===== src/rtl/mem_arbiter_if.sv =====
// Bundle of the IF, LS and memory-side signals around mem_arbiter.
// Handshake: a requester holds req/addr/we/wdata stable until it sees gnt=1, which means accepted this cycle.
// A granted read returns one cycle later as a single rvalid pulse with rdata.
interface mem_arbiter_if #(
  parameter int ADDR_W = 32,
  parameter int DATA_W = 32
) ();
  logic              if_req;
  logic [ADDR_W-1:0] if_addr;
  logic              if_gnt;
  logic              if_rvalid;
  logic [DATA_W-1:0] if_rdata;

  logic              ls_req;
  logic              ls_we;
  logic [ADDR_W-1:0] ls_addr;
  logic [DATA_W-1:0] ls_wdata;
  logic              ls_gnt;
  logic              ls_rvalid;
  logic [DATA_W-1:0] ls_rdata;

  logic              mem_EN;
  logic              mem_RW;
  logic [ADDR_W-1:0] mem_addr;
  logic [DATA_W-1:0] mem_wdata;
  logic [DATA_W-1:0] mem_rdata;

  modport slave (
    input  if_req, if_addr, ls_req, ls_we, ls_addr, ls_wdata, mem_rdata,
    output if_gnt, if_rvalid, if_rdata, ls_gnt, ls_rvalid, ls_rdata,
           mem_EN, mem_RW, mem_addr, mem_wdata
  );

  modport master (
    output if_req, if_addr, ls_req, ls_we, ls_addr, ls_wdata, mem_rdata,
    input  if_gnt, if_rvalid, if_rdata, ls_gnt, ls_rvalid, ls_rdata,
           mem_EN, mem_RW, mem_addr, mem_wdata
  );
endinterface


===== src/rtl/mem_arbiter.sv =====
// Two-requester arbiter (IF read-only, LS read/write) for a single-port synchronous memory.
// Default: fixed LS priority with IF anti-starvation; define ARB_ROUND_ROBIN_EN for round-robin.
module mem_arbiter #(
  parameter int DATA_W     = 32,
  parameter int ADDR_W     = 32,
  parameter int MAX_STARVE = 4
) (
  input logic          clk,
  input logic          rst,
  mem_arbiter_if.slave bus
);

  logic              if_gnt;
  logic              ls_gnt;
  logic              if_win;
  logic              contended;
  logic              mem_rw;
  logic [ADDR_W-1:0] mem_addr;
  logic [DATA_W-1:0] mem_wdata;
  logic              rd_if_q, rd_if_d;
  logic              rd_ls_q, rd_ls_d;

  assign contended = bus.if_req & bus.ls_req;

`ifdef ARB_ROUND_ROBIN_EN
  // rr_ptr: 0 = IF first, 1 = LS first; moves to the loser after each contended grant.
  logic rr_ptr_q, rr_ptr_d;

  always_comb begin
    if_win   = ~rr_ptr_q;
    rr_ptr_d = rr_ptr_q;
    if (contended & ~rst) rr_ptr_d = ~rr_ptr_q;
  end

  always_ff @(posedge clk) begin
    if (rst) rr_ptr_q <= 1'b0;
    else     rr_ptr_q <= rr_ptr_d;
  end
`else
  localparam logic [3:0] MAX_STARVE_C = 4'(MAX_STARVE);
  logic [3:0] starve_cnt_q, starve_cnt_d;

  // Counts consecutive cycles IF was denied; at the limit IF takes the next contention.
  always_comb begin
    if_win       = (starve_cnt_q == MAX_STARVE_C);
    starve_cnt_d = 4'd0;
    if (bus.if_req & ~if_gnt) starve_cnt_d = starve_cnt_q + 4'd1;
  end

  always_ff @(posedge clk) begin
    if (rst) starve_cnt_q <= 4'd0;
    else     starve_cnt_q <= starve_cnt_d;
  end
`endif

  always_comb begin
    if_gnt = ~rst & bus.if_req & (~bus.ls_req | if_win);
    ls_gnt = ~rst & bus.ls_req & ~if_gnt;
  end

  always_comb begin
    mem_rw    = 1'b0;
    mem_addr  = '0;
    mem_wdata = '0;
    if (ls_gnt) begin
      mem_rw    = bus.ls_we;
      mem_addr  = bus.ls_addr;
      mem_wdata = bus.ls_wdata;
    end else if (if_gnt) begin
      mem_addr  = bus.if_addr;
    end
  end

  // Owner tag for the read in flight; the memory returns data exactly one cycle later.
  always_comb begin
    rd_if_d = if_gnt;
    rd_ls_d = ls_gnt & ~bus.ls_we;
  end

  always_ff @(posedge clk) begin
    if (rst) begin
      rd_if_q <= 1'b0;
      rd_ls_q <= 1'b0;
    end else begin
      rd_if_q <= rd_if_d;
      rd_ls_q <= rd_ls_d;
    end
  end

  assign bus.if_gnt    = if_gnt;
  assign bus.ls_gnt    = ls_gnt;
  assign bus.mem_EN    = if_gnt | ls_gnt;
  assign bus.mem_RW    = mem_rw;
  assign bus.mem_addr  = mem_addr;
  assign bus.mem_wdata = mem_wdata;
  assign bus.if_rvalid = rd_if_q;
  assign bus.ls_rvalid = rd_ls_q;
  assign bus.if_rdata  = bus.mem_rdata;
  assign bus.ls_rdata  = bus.mem_rdata;

endmodule


===== src/flat_wrapper.sv =====
// flat-port wrapper written by rule: the top's interface ports become plain ports
module mem_arbiter_flat 
#(
  parameter int DATA_W     = 32,
  parameter int ADDR_W     = 32,
  parameter int MAX_STARVE = 4
)
  (clk, rst, bus_if_req, bus_if_addr, bus_ls_req, bus_ls_we, bus_ls_addr, bus_ls_wdata, bus_mem_rdata, bus_if_gnt, bus_if_rvalid, bus_if_rdata, bus_ls_gnt, bus_ls_rvalid, bus_ls_rdata, bus_mem_EN, bus_mem_RW, bus_mem_addr, bus_mem_wdata);
  mem_arbiter_if #(.ADDR_W(ADDR_W), .DATA_W(DATA_W)) bus_i ();
  input logic clk;
  input logic rst;
  input wire logic [$bits(bus_i.if_req)-1:0] bus_if_req;
  input wire logic [$bits(bus_i.if_addr)-1:0] bus_if_addr;
  input wire logic [$bits(bus_i.ls_req)-1:0] bus_ls_req;
  input wire logic [$bits(bus_i.ls_we)-1:0] bus_ls_we;
  input wire logic [$bits(bus_i.ls_addr)-1:0] bus_ls_addr;
  input wire logic [$bits(bus_i.ls_wdata)-1:0] bus_ls_wdata;
  input wire logic [$bits(bus_i.mem_rdata)-1:0] bus_mem_rdata;
  output wire logic [$bits(bus_i.if_gnt)-1:0] bus_if_gnt;
  output wire logic [$bits(bus_i.if_rvalid)-1:0] bus_if_rvalid;
  output wire logic [$bits(bus_i.if_rdata)-1:0] bus_if_rdata;
  output wire logic [$bits(bus_i.ls_gnt)-1:0] bus_ls_gnt;
  output wire logic [$bits(bus_i.ls_rvalid)-1:0] bus_ls_rvalid;
  output wire logic [$bits(bus_i.ls_rdata)-1:0] bus_ls_rdata;
  output wire logic [$bits(bus_i.mem_EN)-1:0] bus_mem_EN;
  output wire logic [$bits(bus_i.mem_RW)-1:0] bus_mem_RW;
  output wire logic [$bits(bus_i.mem_addr)-1:0] bus_mem_addr;
  output wire logic [$bits(bus_i.mem_wdata)-1:0] bus_mem_wdata;
  assign bus_i.if_req = bus_if_req;
  assign bus_i.if_addr = bus_if_addr;
  assign bus_i.ls_req = bus_ls_req;
  assign bus_i.ls_we = bus_ls_we;
  assign bus_i.ls_addr = bus_ls_addr;
  assign bus_i.ls_wdata = bus_ls_wdata;
  assign bus_i.mem_rdata = bus_mem_rdata;
  assign bus_if_gnt = bus_i.if_gnt;
  assign bus_if_rvalid = bus_i.if_rvalid;
  assign bus_if_rdata = bus_i.if_rdata;
  assign bus_ls_gnt = bus_i.ls_gnt;
  assign bus_ls_rvalid = bus_i.ls_rvalid;
  assign bus_ls_rdata = bus_i.ls_rdata;
  assign bus_mem_EN = bus_i.mem_EN;
  assign bus_mem_RW = bus_i.mem_RW;
  assign bus_mem_addr = bus_i.mem_addr;
  assign bus_mem_wdata = bus_i.mem_wdata;
  mem_arbiter #(.DATA_W(DATA_W), .ADDR_W(ADDR_W), .MAX_STARVE(MAX_STARVE)) u_core (.clk(clk), .rst(rst), .bus(bus_i));
endmodule

===== config.mk =====
export PLATFORM = asap7
export DESIGN_NAME = mem_arbiter_flat
export DESIGN_NICKNAME = d
export VERILOG_FILES = /design/src/rtl/mem_arbiter_if.sv /design/src/rtl/mem_arbiter.sv /design/src/flat_wrapper.sv
export SDC_FILE = /design/constraint.sdc
export NUM_CORES = 1
export LEC_CHECK = 0
export ABC_AREA = 1
export BUFFER_PORTS_ARGS = -buffer_cell BUFx2_ASAP7_75t_R
export CAP_MARGIN = 15
export CORE_UTILIZATION = 31
export CORNER = WC
export DETAILED_ROUTE_END_ITERATION = 10
export PLACE_DENSITY = 0.9
export SLEW_MARGIN = 10
export SYNTH_ARGS = -nofsm -noshare
export SYNTH_HDL_FRONTEND = slang
export SYNTH_SLANG_ARGS = --single-unit

===== constraint.sdc =====
# times in ps, capacitances in fF
create_clock -name clk -period 300 [get_ports clk]
set_input_delay 15 -clock clk [delete_from_list [all_inputs] [get_ports clk]]
set_output_delay 15 -clock clk [all_outputs]
set_load 1 [all_outputs]

* Word-level counts from Yosys, hierarchy flattened
Cells that the tools add are included.
Storage, ports and cells: bits of input ports 133, output and inout port bits 134, ROM bits 0, RAM bits 0, bits in registers 6, memories kept 0, logic and storage cells 23, bits in latches 0
Cells by class: add/sub/neg operators 1, shifts and indexed selects 0, reductions and logical operators 1, divide/modulo/power cells 0, equal/unequal tests 1, $mul 0, $lt $le $gt $ge 0, bitwise logic cells 13, multiplexer cells 4
Operators by type and width (count):
- $mux 32 | 3
- $and 1x1->1 | 6
- $not 1->1 | 5
- $add 4x1->4 const B | 1
- $eq 4x3->1 const B | 1
- $or 1x1->1 | 2
- $reduce_or 2->1 | 1
- $mux 1 | 1

* Longest topological paths before layout
Gate-level depths: netlist of the first run.
word-level depth 7, depth in mapped cells 8, mapped depth without buffers 5

* Worst setup path after synthesis of the first run
Ideal clock, no wire load.
kind flip-flop to output port, start register u_core.starve_cnt_q[0], end output port bus_mem_addr[0], stages on the path, launching flop included 7, required time 285.0 ps, arrival 330.2 ps, path buffers 2, path slack -45.2 ps, path through DFFHQNx1 -> AND2x2 -> AOI21x1 -> OAI21x1 -> BUFx6f -> BUFx6f -> OAI21x1
On the way: word-level cells in the longest chain between the ends 6, elaborated cells on any way between the ends 7, those cells by class 1 x eq/ne; 2 x mux; 4 x bitwise
RTL lines:
- start: declaration | line mem_arbiter.sv:41 | logic [3:0] starve_cnt_q, starve_cnt_d;
- start signal: assignment | line mem_arbiter.sv:52 | else starve_cnt_q <= starve_cnt_d;
- $eq 4x3->1 * | line mem_arbiter.sv:45 | if_win = (starve_cnt_q == MAX_STARVE_C);
- $or 1x1->1 * | line mem_arbiter.sv:57 | if_gnt = ~rst & bus.if_req & (~bus.ls_req | if_win);
- $and 1x1->1 * | line mem_arbiter.sv:57
- $not 1->1 | line mem_arbiter.sv:58 | ls_gnt = ~rst & bus.ls_req & ~if_gnt;
- $and 1x1->1 | line mem_arbiter.sv:58
- $mux 32 * | line mem_arbiter.sv:65 | if (ls_gnt) begin
- end: declaration | line flat_wrapper.sv:27 | output wire logic [$bits(bus_i.mem_addr)-1:0] bus_mem_addr;
Every way passes the cells marked *; elsewhere a longest branch is shown, timed or not.

* Worst setup path in the final report of the first run
start register u_core.starve_cnt_q[3], end output port bus_mem_addr[20]
Same word-level chain as after synthesis.

==> impl_metrics.csv, run 1 <==
group,metric,value,unit
outcome,outcome,"finished with violations",
outcome,violations,"negative setup slack",
timing,period_minus_slack,380,ps
timing,setup_viol,67,
critical_path,start_kind,"flip-flop",
clocking,h-tree-depth,1,
clocking,cts_buffers,3,
synth,synth_top_area_share,20.6,%
power,report.power.total,112,uW
global_route,grt_start_max_net_pins,34,
synth,ys_top_cells_by_area,"BUFx2 (21%), NAND3x1 (20%), OAI21x1 (16%), NOR2x1 (14%), INVx1 (13%)",
floorplanning,dieArea,121,um2
timing,rsz0062_at_grt,"true",
routing,first_pass_iters,4,
global_route,grt_use_total,7.32,%
floorplanning,coreArea,79.9,um2
timing,max_freq,2.63,GHz
power,pwr-share-clk,12.6,%
synth,synthCells,276,
floorplanning,die_width,11.0,um
power,p_sw_share,38.9,%
synth,syn_area,25.1,um2
floorplanning,ios,267,
finish,syn2layout_area_growth,55.2,%
synth,synth_seq_area_share,6.98,%
floorplanning,rows,33,
clocking,cts_tree,"built",
routing,drtAntennaViolNets,0,
clocking,clock_latency,52,ps
timing,slew_viol_final,0,
critical_path,worstSetupPathType,"flip-flop to output pin",
timing,hold_slack,1.43,ps
power,leakage,0.557,uW
synth,netlist-cell-type-count,19,
min_path,worstHoldPathType,"input pin to flip-flop",
power,ir_drop,0.000740,V
run,drv_cap,0,
critical_path,r2r-start,"u_core.starve_cnt_q[3]$_SDFF_PP0_",
timing,maxSlewHeadroom,56.6,%
timing,hold_viol,0,
routing,drt_iter0_markers,23,
critical_path,end_kind,"output pin",
finish,n_antenna_cell,0,
clocking,clk_pin_slew,21,ps
critical_path,cp_data_arrival_time,365,ps
routing,wire_per_inst,1.62,um
critical_path,critPathMaxFanout,7,
clocking,numClockSinks,6,
finish,fin_area,38.9,um2
power,power_density,2890,nW/um2
power,comb_power_share,70.1,%
global_route,grt_pass1_vias,2651,
floorplanning,die_h,11.0,um
synth,yosysMostFrequentCell,"INVx1",
place,dp.cells,456,
synth,yosysWarnings,1,
timing,worstMarginPinSlew,139,ps
critical_path,cp_data_required_time,285,ps
routing,vias_per_cell,5.35,
finish,fin_nets,533,
timing,timing.final.crit_share,127,%
place,dp_hpwl,645,um
synth,synth-main-ff-cell,"DFFHQNx1",
global_route,gr-total-overflow,0,
synth,synth_fp_nets,409,
routing,drt-total-wl,752,um
floorplanning,initial_core_util,31.4,%
synth,async_reset_ff_share,0,%
timing,fin_worst_skew,3.81,ps
clocking,cts_root_buf,"BUFx2",
place,preCtsSetupSlack,-31.2,ps
synth,synth_area_per_cell,0.0909,um2
synth,synth_top_cell_by_area,"BUFx2",
power,switching_power,43.7,uW
place,place_area,35.2,um2
routing,drc,0,
critical_path,startpoint,"u_core.starve_cnt_q[3]$_SDFF_PP0_",
global_route,grt_first_pass_wirelength,1180,um
routing,via_count,2482,
finish,layoutNonFillerInstCount,464,
synth,ys_seq_elements,6,
place,portBuffers,170,
min_path,hp-start,"bus_ls_we",
timing,fin_ws,-79.9,ps
synth,synth_common_cells,"INVx1 (72), BUFx2 (71), NOR2x1 (40)",
power,p_int,68.1,uW
power,pwr-share-seq,17.2,%
place,gp_congestion,0.554,
finish,drive_above_1_share,56.8,%
clocking,clockBufferDepth,2,
cells in the final DEF (no fill, tap or decap), drive strengths merged:
master  count
BUF       200
INV        73
NOR2       40
OAI21      35
NAND3      32
DFFHQN      6
NAND2       4
AND2        2
AOI21       1
AO21        1
AND3        1
AND4        1
XOR2        1
NOR3        1
registers in the layout, indices dropped and copies added (netlist names):
signal and cells:
u_core.starve_cnt_q 4, u_core.bus.if_rvalid 1, u_core.bus.ls_rvalid 1
power by group through the flow:
stage | Sequential, uW | Clock (uW) | Combinational (uW)
finish | 19.4 | 14.2 | 78.8
global route | 19.4 | 15.1 | 82.8
CTS | 19.3 | 14.5 | 78.8
detailed placement | 19.9 | 0 | 68.0
global placement | 19.9 | 0 | 66.9
floorplan | 20.0 | 0 | 47.2
cells by family after synthesis:
group           synth area share, %
compound gates                 17.1
simple gates                   37.9
flops                          6.98
xor+xnor                      0.640
buf+inv                        37.4
critical path, stage by stage, from the launching register on:
cell	delay, ps
DFFHQNx1	81
INVx1	27
NOR2x1	21
AOI21x1	26
OAI21x1	26
BUFx6f	45
BUFx12f	37
OAI21x1	19
BUFx3	28
metal layers:
metal | part of all wire (%) | track usage, % | wire length (um) | vias up
M7 | 0 | 0 | 0 | -
M6 | 1.3 | 1.27 | 10 | 0
M5 | 9.2 | 3.26 | 69 | 41
M4 | 15 | 4.23 | 110 | 127
M3 | 44 | 14.3 | 329 | 205
M2 | 31 | 13.3 | 232 | 1115
M1 | - | - | - | 994
metrics by stage:
| step | TNS [ps] | util (%) |
|---|---|---|
| floorplan | -2048 | - |
| global route | -6006 | 48.7 |
| detailed placement | -1307 | 44.1 |
| CTS | -4759 | 48.4 |
| global placement | -1004 | 44.1 |
| finish | -4830 | 48.7 |
path summary, 6_finish.rpt:
path	to	slack (ps)	depth (start not counted)
setup / recovery	bus_mem_addr[20]	-80	8
hold reg to reg	u_core.starve_cnt_q[1]$_SDFF_PP0_	135	3
hold / removal	u_core.bus.ls_rvalid$_SDFF_PP0_	1	3
setup reg to reg	u_core.bus.ls_rvalid$_SDFF_PP0_	-0.9	6
cell type report:
type                            instances  area, um2
Fill cell                             411       41.0
Timing Repair Buffer                  197       16.6
Multi-Input combinational cell        119       15.2
Inverter                               73       3.24
Tap cell                               66       1.92
Sequential cell                         6       1.75
Clock buffer                            3      0.219
what timing repair did:
item / CTS / global route
pin swaps: 3 / 0
gates cloned: 1 / 0
endpoints found under the hold margin: 1 / 0
hold buffers: 1 / 0
gates resized for setup: 77 / 7
setup endpoints to repair: 67 / 69
setup buffers: 3 / 0
Note: power is estimated with default switching activity, not from simulation.
==> inputs of run 2 (changes only) <==
--- a/config.mk
+++ b/config.mk
@@ -12,6 +12,7 @@
 export CORNER = WC
 export DETAILED_ROUTE_END_ITERATION = 10
 export PLACE_DENSITY = 0.9
+export RECOVER_POWER = 100
 export SLEW_MARGIN = 10
 export SYNTH_ARGS = -nofsm -noshare
 export SYNTH_HDL_FRONTEND = slang
==> impl_metrics.csv, run 2 (same netlist as run 1, synthesis figures left out) <==
group,metric,value,unit
place,portBuffers,170,
routing,drt-total-wl,751,um
critical_path,rrSetupSlack,-0.2,ps
power,pwr-share-seq,17.2,%
finish,largest-register,"u_core.starve_cnt_q",
critical_path,cp_slowest_cell,"DFFHQNx1",
timing,period_minus_slack,379,ps
finish,n_antenna_cell,0,
global_route,gr-total-overflow,0,
finish,final_cell_mix,"BUFx2 (147), INVx1 (71), BUFx3 (41)",
power,leakage,0.556,uW
timing,rsz0062_at_grt,"true",
power,p_int,68.0,uW
place,dp_hpwl,645,um
critical_path,start_kind,"flip-flop",
place,gp_congestion,0.554,
clocking,h-tree-depth,1,
floorplanning,dieArea,121,um2
power,switching_power,43.7,uW
floorplanning,die_width,11.0,um
timing,max_freq,2.64,GHz
timing,hold_viol,0,
timing,maxSlewHeadroom,56.6,%
floorplanning,initial_core_util,31.4,%
critical_path,critPathMaxFanout,7,
finish,fillerInstances,412,
floorplanning,die_h,11.0,um
global_route,grt_start_max_net_pins,34,
routing,wire_per_inst,1.62,um
critical_path,rr_worst_depth,6,
critical_path,r2r-start,"u_core.starve_cnt_q[3]$_SDFF_PP0_",
clocking,cts_tree,"built",
min_path,holdPathEnd,"u_core.bus.ls_rvalid$_SDFF_PP0_",
outcome,violations,"negative setup slack",
clocking,clock_latency,52,ps
clocking,cts_buffers,3,
min_path,hp-start,"bus_ls_we",
clocking,cts_root_buf,"BUFx2",
routing,drt_iter0_markers,25,
routing,drc,0,
run,drv_cap,0,
finish,largest_reg_flops,4,
floorplanning,coreArea,79.9,um2
critical_path,critical-path-max-stage-delay,81,ps
finish,mostFrequentLayoutCell,"BUFx2",
global_route,grt_use_total,7.32,%
clocking,clockBufferDepth,2,
timing,timing.final.crit_share,126,%
clocking,numClockSinks,6,
routing,via_count,2478,
outcome,outcome,"finished with violations",
power,ir_drop,0.000740,V
clocking,clk_pin_slew,21,ps
timing,fin_ws,-79.2,ps
power,power_density,2890,nW/um2
critical_path,worstReg2RegEnd,"u_core.bus.ls_rvalid$_SDFF_PP0_",
power,pwr-share-clk,12.6,%
critical_path,end_kind,"output pin",
timing,setup_viol,68,
finish,drive_above_1_share,56.8,%
timing,slew_viol_final,0,
timing,worstMarginPinSlew,139,ps
power,p_sw_share,38.9,%
timing,hold_slack,1.39,ps
min_path,min_path_cells,3,
floorplanning,rows,33,
min_path,worstHoldPathType,"input pin to flip-flop",
global_route,grt_pass1_vias,2651,
critical_path,path_common_cell,"OAI21x1",
global_route,grt_first_pass_wirelength,1180,um
power,comb_power_share,70.1,%
routing,first_pass_iters,4,
routing,vias_per_cell,5.34,
critical_path,worstSetupPathType,"flip-flop to output pin",
finish,syn2layout_area_growth,55.1,%
finish,utilization,48.7,%
critical_path,critical_path.cell_chain,"INVx1 > NOR2x1 > AOI21x1 > OAI21x1 > BUFx6f > BUFx12f > OAI21x1 > BUFx3",
timing,fin_worst_skew,3.84,ps
critical_path,cp_data_arrival_time,364,ps
floorplanning,ios,267,
routing,drtAntennaViolNets,0,
critical_path,cp_data_required_time,285,ps
finish,fin_nets,533,
[run 2: worst max-delay path by stage]
stage                     slack (ps)               end                              start  cells past startpoint
after floorplan                  -44  bus_mem_addr[28]  u_core.starve_cnt_q[0]$_SDFF_PP0_                      6
after global placement           -25  bus_mem_addr[20]  u_core.starve_cnt_q[0]$_SDFF_PP0_                      7
after detailed placement         -31  bus_mem_addr[20]  u_core.starve_cnt_q[0]$_SDFF_PP0_                      7
after CTS                        -82  bus_mem_addr[20]  u_core.starve_cnt_q[2]$_SDFF_PP0_                      7
after global routing             -98   bus_mem_addr[1]  u_core.starve_cnt_q[2]$_SDFF_PP0_                      7
final                            -79  bus_mem_addr[20]  u_core.starve_cnt_q[3]$_SDFF_PP0_                      8
[run 2: area by class of cell]
| cell class | count | area [um2] | area share (%) |
|---|---|---|---|
| Sequential cell | 6 | 1.75 | 4.50 |
| Clock buffer | 3 | 0.219 | 0.562 |
| Inverter | 73 | 3.24 | 8.32 |
| Multi-Input combinational cell | 119 | 15.2 | 39.0 |
| Timing Repair Buffer | 197 | 16.6 | 42.7 |
| Tap cell | 66 | 1.92 | 4.95 |
[run 2: power by group through the flow]
stage	sequential, uW	clock [uW]	combinational [uW]
after floorplan	20.0	0	47.2
after global placement	19.9	0	66.9
after detailed placement	19.9	0	68.0
after CTS	19.3	14.5	78.8
after global routing	19.4	15.1	82.7
final	19.4	14.2	78.7
[run 2: timing repair]
action                                  in CTS  in global routing
endpoints found under the hold margin        1                  0
hold buffers                                 1                  0
pin swaps                                    3                  0
gates cloned                                 1                  0
endpoints found under the setup margin      67                 69
gates resized for setup                     77                  7
setup buffers                                3                  0
[run 2: critical path, delay by kind of cell, from the launching register on]
kind	cells	cell delay (ps)
compound gates	3	70
buf+inv	4	137
flops	1	81
simple gates	1	21
[run 2: routing by layer]
| metal | part of all wire (%) | wire (um) | up-vias | global-route usage (%) |
|---|---|---|---|---|
| M7 | 0 | 0 | - | 0 |
| M6 | 1.3 | 10 | 0 | 1.27 |
| M5 | 9.2 | 69 | 41 | 3.26 |
| M4 | 15 | 110 | 127 | 4.23 |
| M3 | 44 | 329 | 203 | 14.3 |
| M2 | 31 | 232 | 1113 | 13.3 |
| M1 | - | - | 994 | - |
[run 2: stage by stage]
step           total power [uW]  cells  setup WS, ps  TNS (ps)  cell area, um2
2_1_floorplan              67.3    276         -44.0     -2048            25.3
3_3_place_gp               86.8    456         -24.9     -1004            35.2
6_report                    112    464         -79.2     -4805            38.9
3_5_place_dp               88.0    456         -31.2     -1307            35.2
5_1_grt                     117    464         -98.4     -5989            38.9
4_1_cts                     113    464         -81.6     -4759            38.7
==> inputs of run 3 (changes only) <==
--- a/config.mk
+++ b/config.mk
@@ -8,6 +8,8 @@
 export ABC_AREA = 1
 export BUFFER_PORTS_ARGS = -buffer_cell BUFx2_ASAP7_75t_R
 export CAP_MARGIN = 15
+export CORE_ASPECT_RATIO = 2
+export CORE_MARGIN = 1
 export CORE_UTILIZATION = 31
 export CORNER = WC
 export DETAILED_ROUTE_END_ITERATION = 10
==> impl_metrics.csv, run 3 (same netlist as run 1, synthesis figures left out) <==
group,metric,value,unit
critical_path,r2r-start,"u_core.starve_cnt_q[1]$_SDFF_PP0_",
timing,setup_viol,69,
place,gp_congestion,0.568,
global_route,grt_pass1_vias,2718,
critical_path,critPathMaxFanout,9,
critical_path,cp_data_arrival_time,383,ps
floorplanning,initial_core_util,32.0,%
critical_path,start_kind,"flip-flop",
critical_path,rrSetupSlack,-57,ps
critical_path,worstPathBufferInverterCount,3,
global_route,grt_use_total,7.92,%
finish,fin_nets,545,
critical_path,path_common_cell,"OAI21x1",
timing,hold_viol,0,
global_route,grt_start_max_net_pins,21,
place,portBuffers,170,
critical_path,critical-path-max-stage-delay,93,ps
power,power_density,2980,nW/um2
routing,first_pass_iters,3,
clocking,clock_latency,64,ps
floorplanning,dieArea,123,um2
routing,via_count,2508,
finish,mostFrequentLayoutCell,"BUFx2",
critical_path,cp_slowest_cell,"DFFHQNx1",
timing,max_freq,2.51,GHz
global_route,grt_first_pass_wirelength,1240,um
critical_path,startpoint,"u_core.starve_cnt_q[1]$_SDFF_PP0_",
finish,drive_above_1_share,60.2,%
routing,drtAntennaViolNets,0,
routing,drt-total-wl,840,um
clocking,cts_buffers,3,
clocking,h-tree-depth,1,
min_path,min_path_cells,4,
place,preCtsSetupSlack,-44.3,ps
min_path,hp-start,"bus_ls_we",
finish,syn2layout_area_growth,68.5,%
finish,final_cell_mix,"BUFx2 (144), INVx1 (71), BUFx3 (47)",
place,dp_hpwl,663,um
timing,period_minus_slack,398,ps
critical_path,end_kind,"output pin",
critical_path,cpLargestDelayFamily,"buffers and inverters",
power,leakage,0.598,uW
finish,regArea,1.75,um2
critical_path,rr_worst_depth,8,
finish,multiInputGateArea,16.2,um2
floorplanning,ios,267,
routing,vias_per_cell,5.00,
clocking,cts_root_buf,"BUFx4",
finish,largest_reg_flops,4,
run,drv_cap,0,
critical_path,cp_data_required_time,285,ps
floorplanning,die_width,8.36,um
timing,timing.final.crit_share,133,%
finish,n_antenna_cell,0,
timing,maxSlewHeadroom,56.2,%
timing,slew_viol_final,0,
routing,drc,0,
outcome,outcome,"finished with violations",
routing,drt_iter0_markers,15,
clocking,clockBufferDepth,2,
clocking,cts_tree,"built",
timing,worstMarginPinSlew,140,ps
floorplanning,rows,46,
clocking,clk_pin_slew,18,ps
finish,fillerInstances,420,
outcome,violations,"negative setup slack",
timing,fin_ws,-98.1,ps
power,ir_drop,0.000849,V
critical_path,worstReg2RegEnd,"u_core.bus.ls_rvalid$_SDFF_PP0_",
place,place_area,35.5,um2
floorplanning,coreArea,78.5,um2
timing,fin_worst_skew,1.52,ps
timing,rsz0062_at_grt,"true",
routing,wire_per_inst,1.67,um
finish,fin_area,42.3,um2
min_path,holdPathEnd,"u_core.bus.ls_rvalid$_SDFF_PP0_",
timing,finalSetupTns,-6145,ps
global_route,gr-total-overflow,0,
critical_path,worstSetupPathType,"flip-flop to output pin",
finish,largest-register,"u_core.starve_cnt_q",
floorplanning,die_h,14.7,um
clocking,numClockSinks,6,
critical_path,critical_path.cell_chain,"AND2x2 > AOI21x1 > OAI21x1 > BUFx6f > BUFx12f > OAI21x1 > BUFx2",
min_path,worstHoldPathType,"input pin to flip-flop",
## run 3: changes by cell type in the layout (fill, tap and decap cells not counted), sizes merged
cell,previous run,this run
BUF,200,212
## run 3: worst max path at each step
stage                  endpoint  slack [ps]  depth (start not counted)
2_1_floorplan  bus_mem_addr[28]         -44                          6
3_3_place_gp   bus_mem_addr[29]         -32                          7
3_5_place_dp   bus_mem_wdata[3]         -44                          6
4_1_cts         bus_mem_addr[0]         -96                          8
5_1_grt        bus_mem_addr[28]        -113                          8
6_report       bus_mem_addr[28]         -98                          7
## run 3: report_power, final
part           switching [uW]  internal [uW]  total (uW)
Sequential              0.230           19.2        19.4
Combinational            40.5           44.6        85.7
Clock                    6.85           13.9        20.8
## run 3: layout make-up
type                            instances  area share [%]
Clock buffer                            3           0.724
Inverter                               73            7.66
Multi-Input combinational cell        119            38.4
Sequential cell                         6            4.14
Tap cell                               92            6.35
Timing Repair Buffer                  209            42.8
## run 3: stage by stage
step / std cells / total power [uW] / util [%] / hold slack (ps)
6_report: 502 / 126 / 53.9 / 10.8
5_1_grt: 502 / 131 / 53.9 / 12.0
4_1_cts: 499 / 121 / 51.2 / 11.0
3_5_place_dp: 477 / 86.8 / 45.2 / 30.0
3_3_place_gp: 477 / 85.5 / 45.2 / 30.0
2_1_floorplan: 276 / 67.3 / - / 7.76
## run 3: tightest hold or removal path, delay by kind of cell
| family | cells | cell delay, ps |
|---|---|---|
| AND/OR/NAND/NOR | 1 | 11 |
| buffers and inverters | 3 | 68 |
## run 3: what timing repair did
item	in CTS	in global routing
resized for setup	93	30
hold endpoints to repair	1	0
pin swaps	4	3
setup buffers	10	3
endpoints found under the setup margin	68	71
hold buffers	2	0
gates cloned	8	0
## run 3: per-layer routing
| metal | share of wire (%) | track usage, % | routed length (um) |
|---|---|---|---|
| M6 | 0.12 | 0.220 | 1 |
| M3 | 47 | 17.0 | 395 |
| M2 | 28 | 12.5 | 232 |
| M4 | 12 | 3.58 | 104 |
| M5 | 13 | 5.53 | 106 |
| M7 | 0 | 0 | 0 |
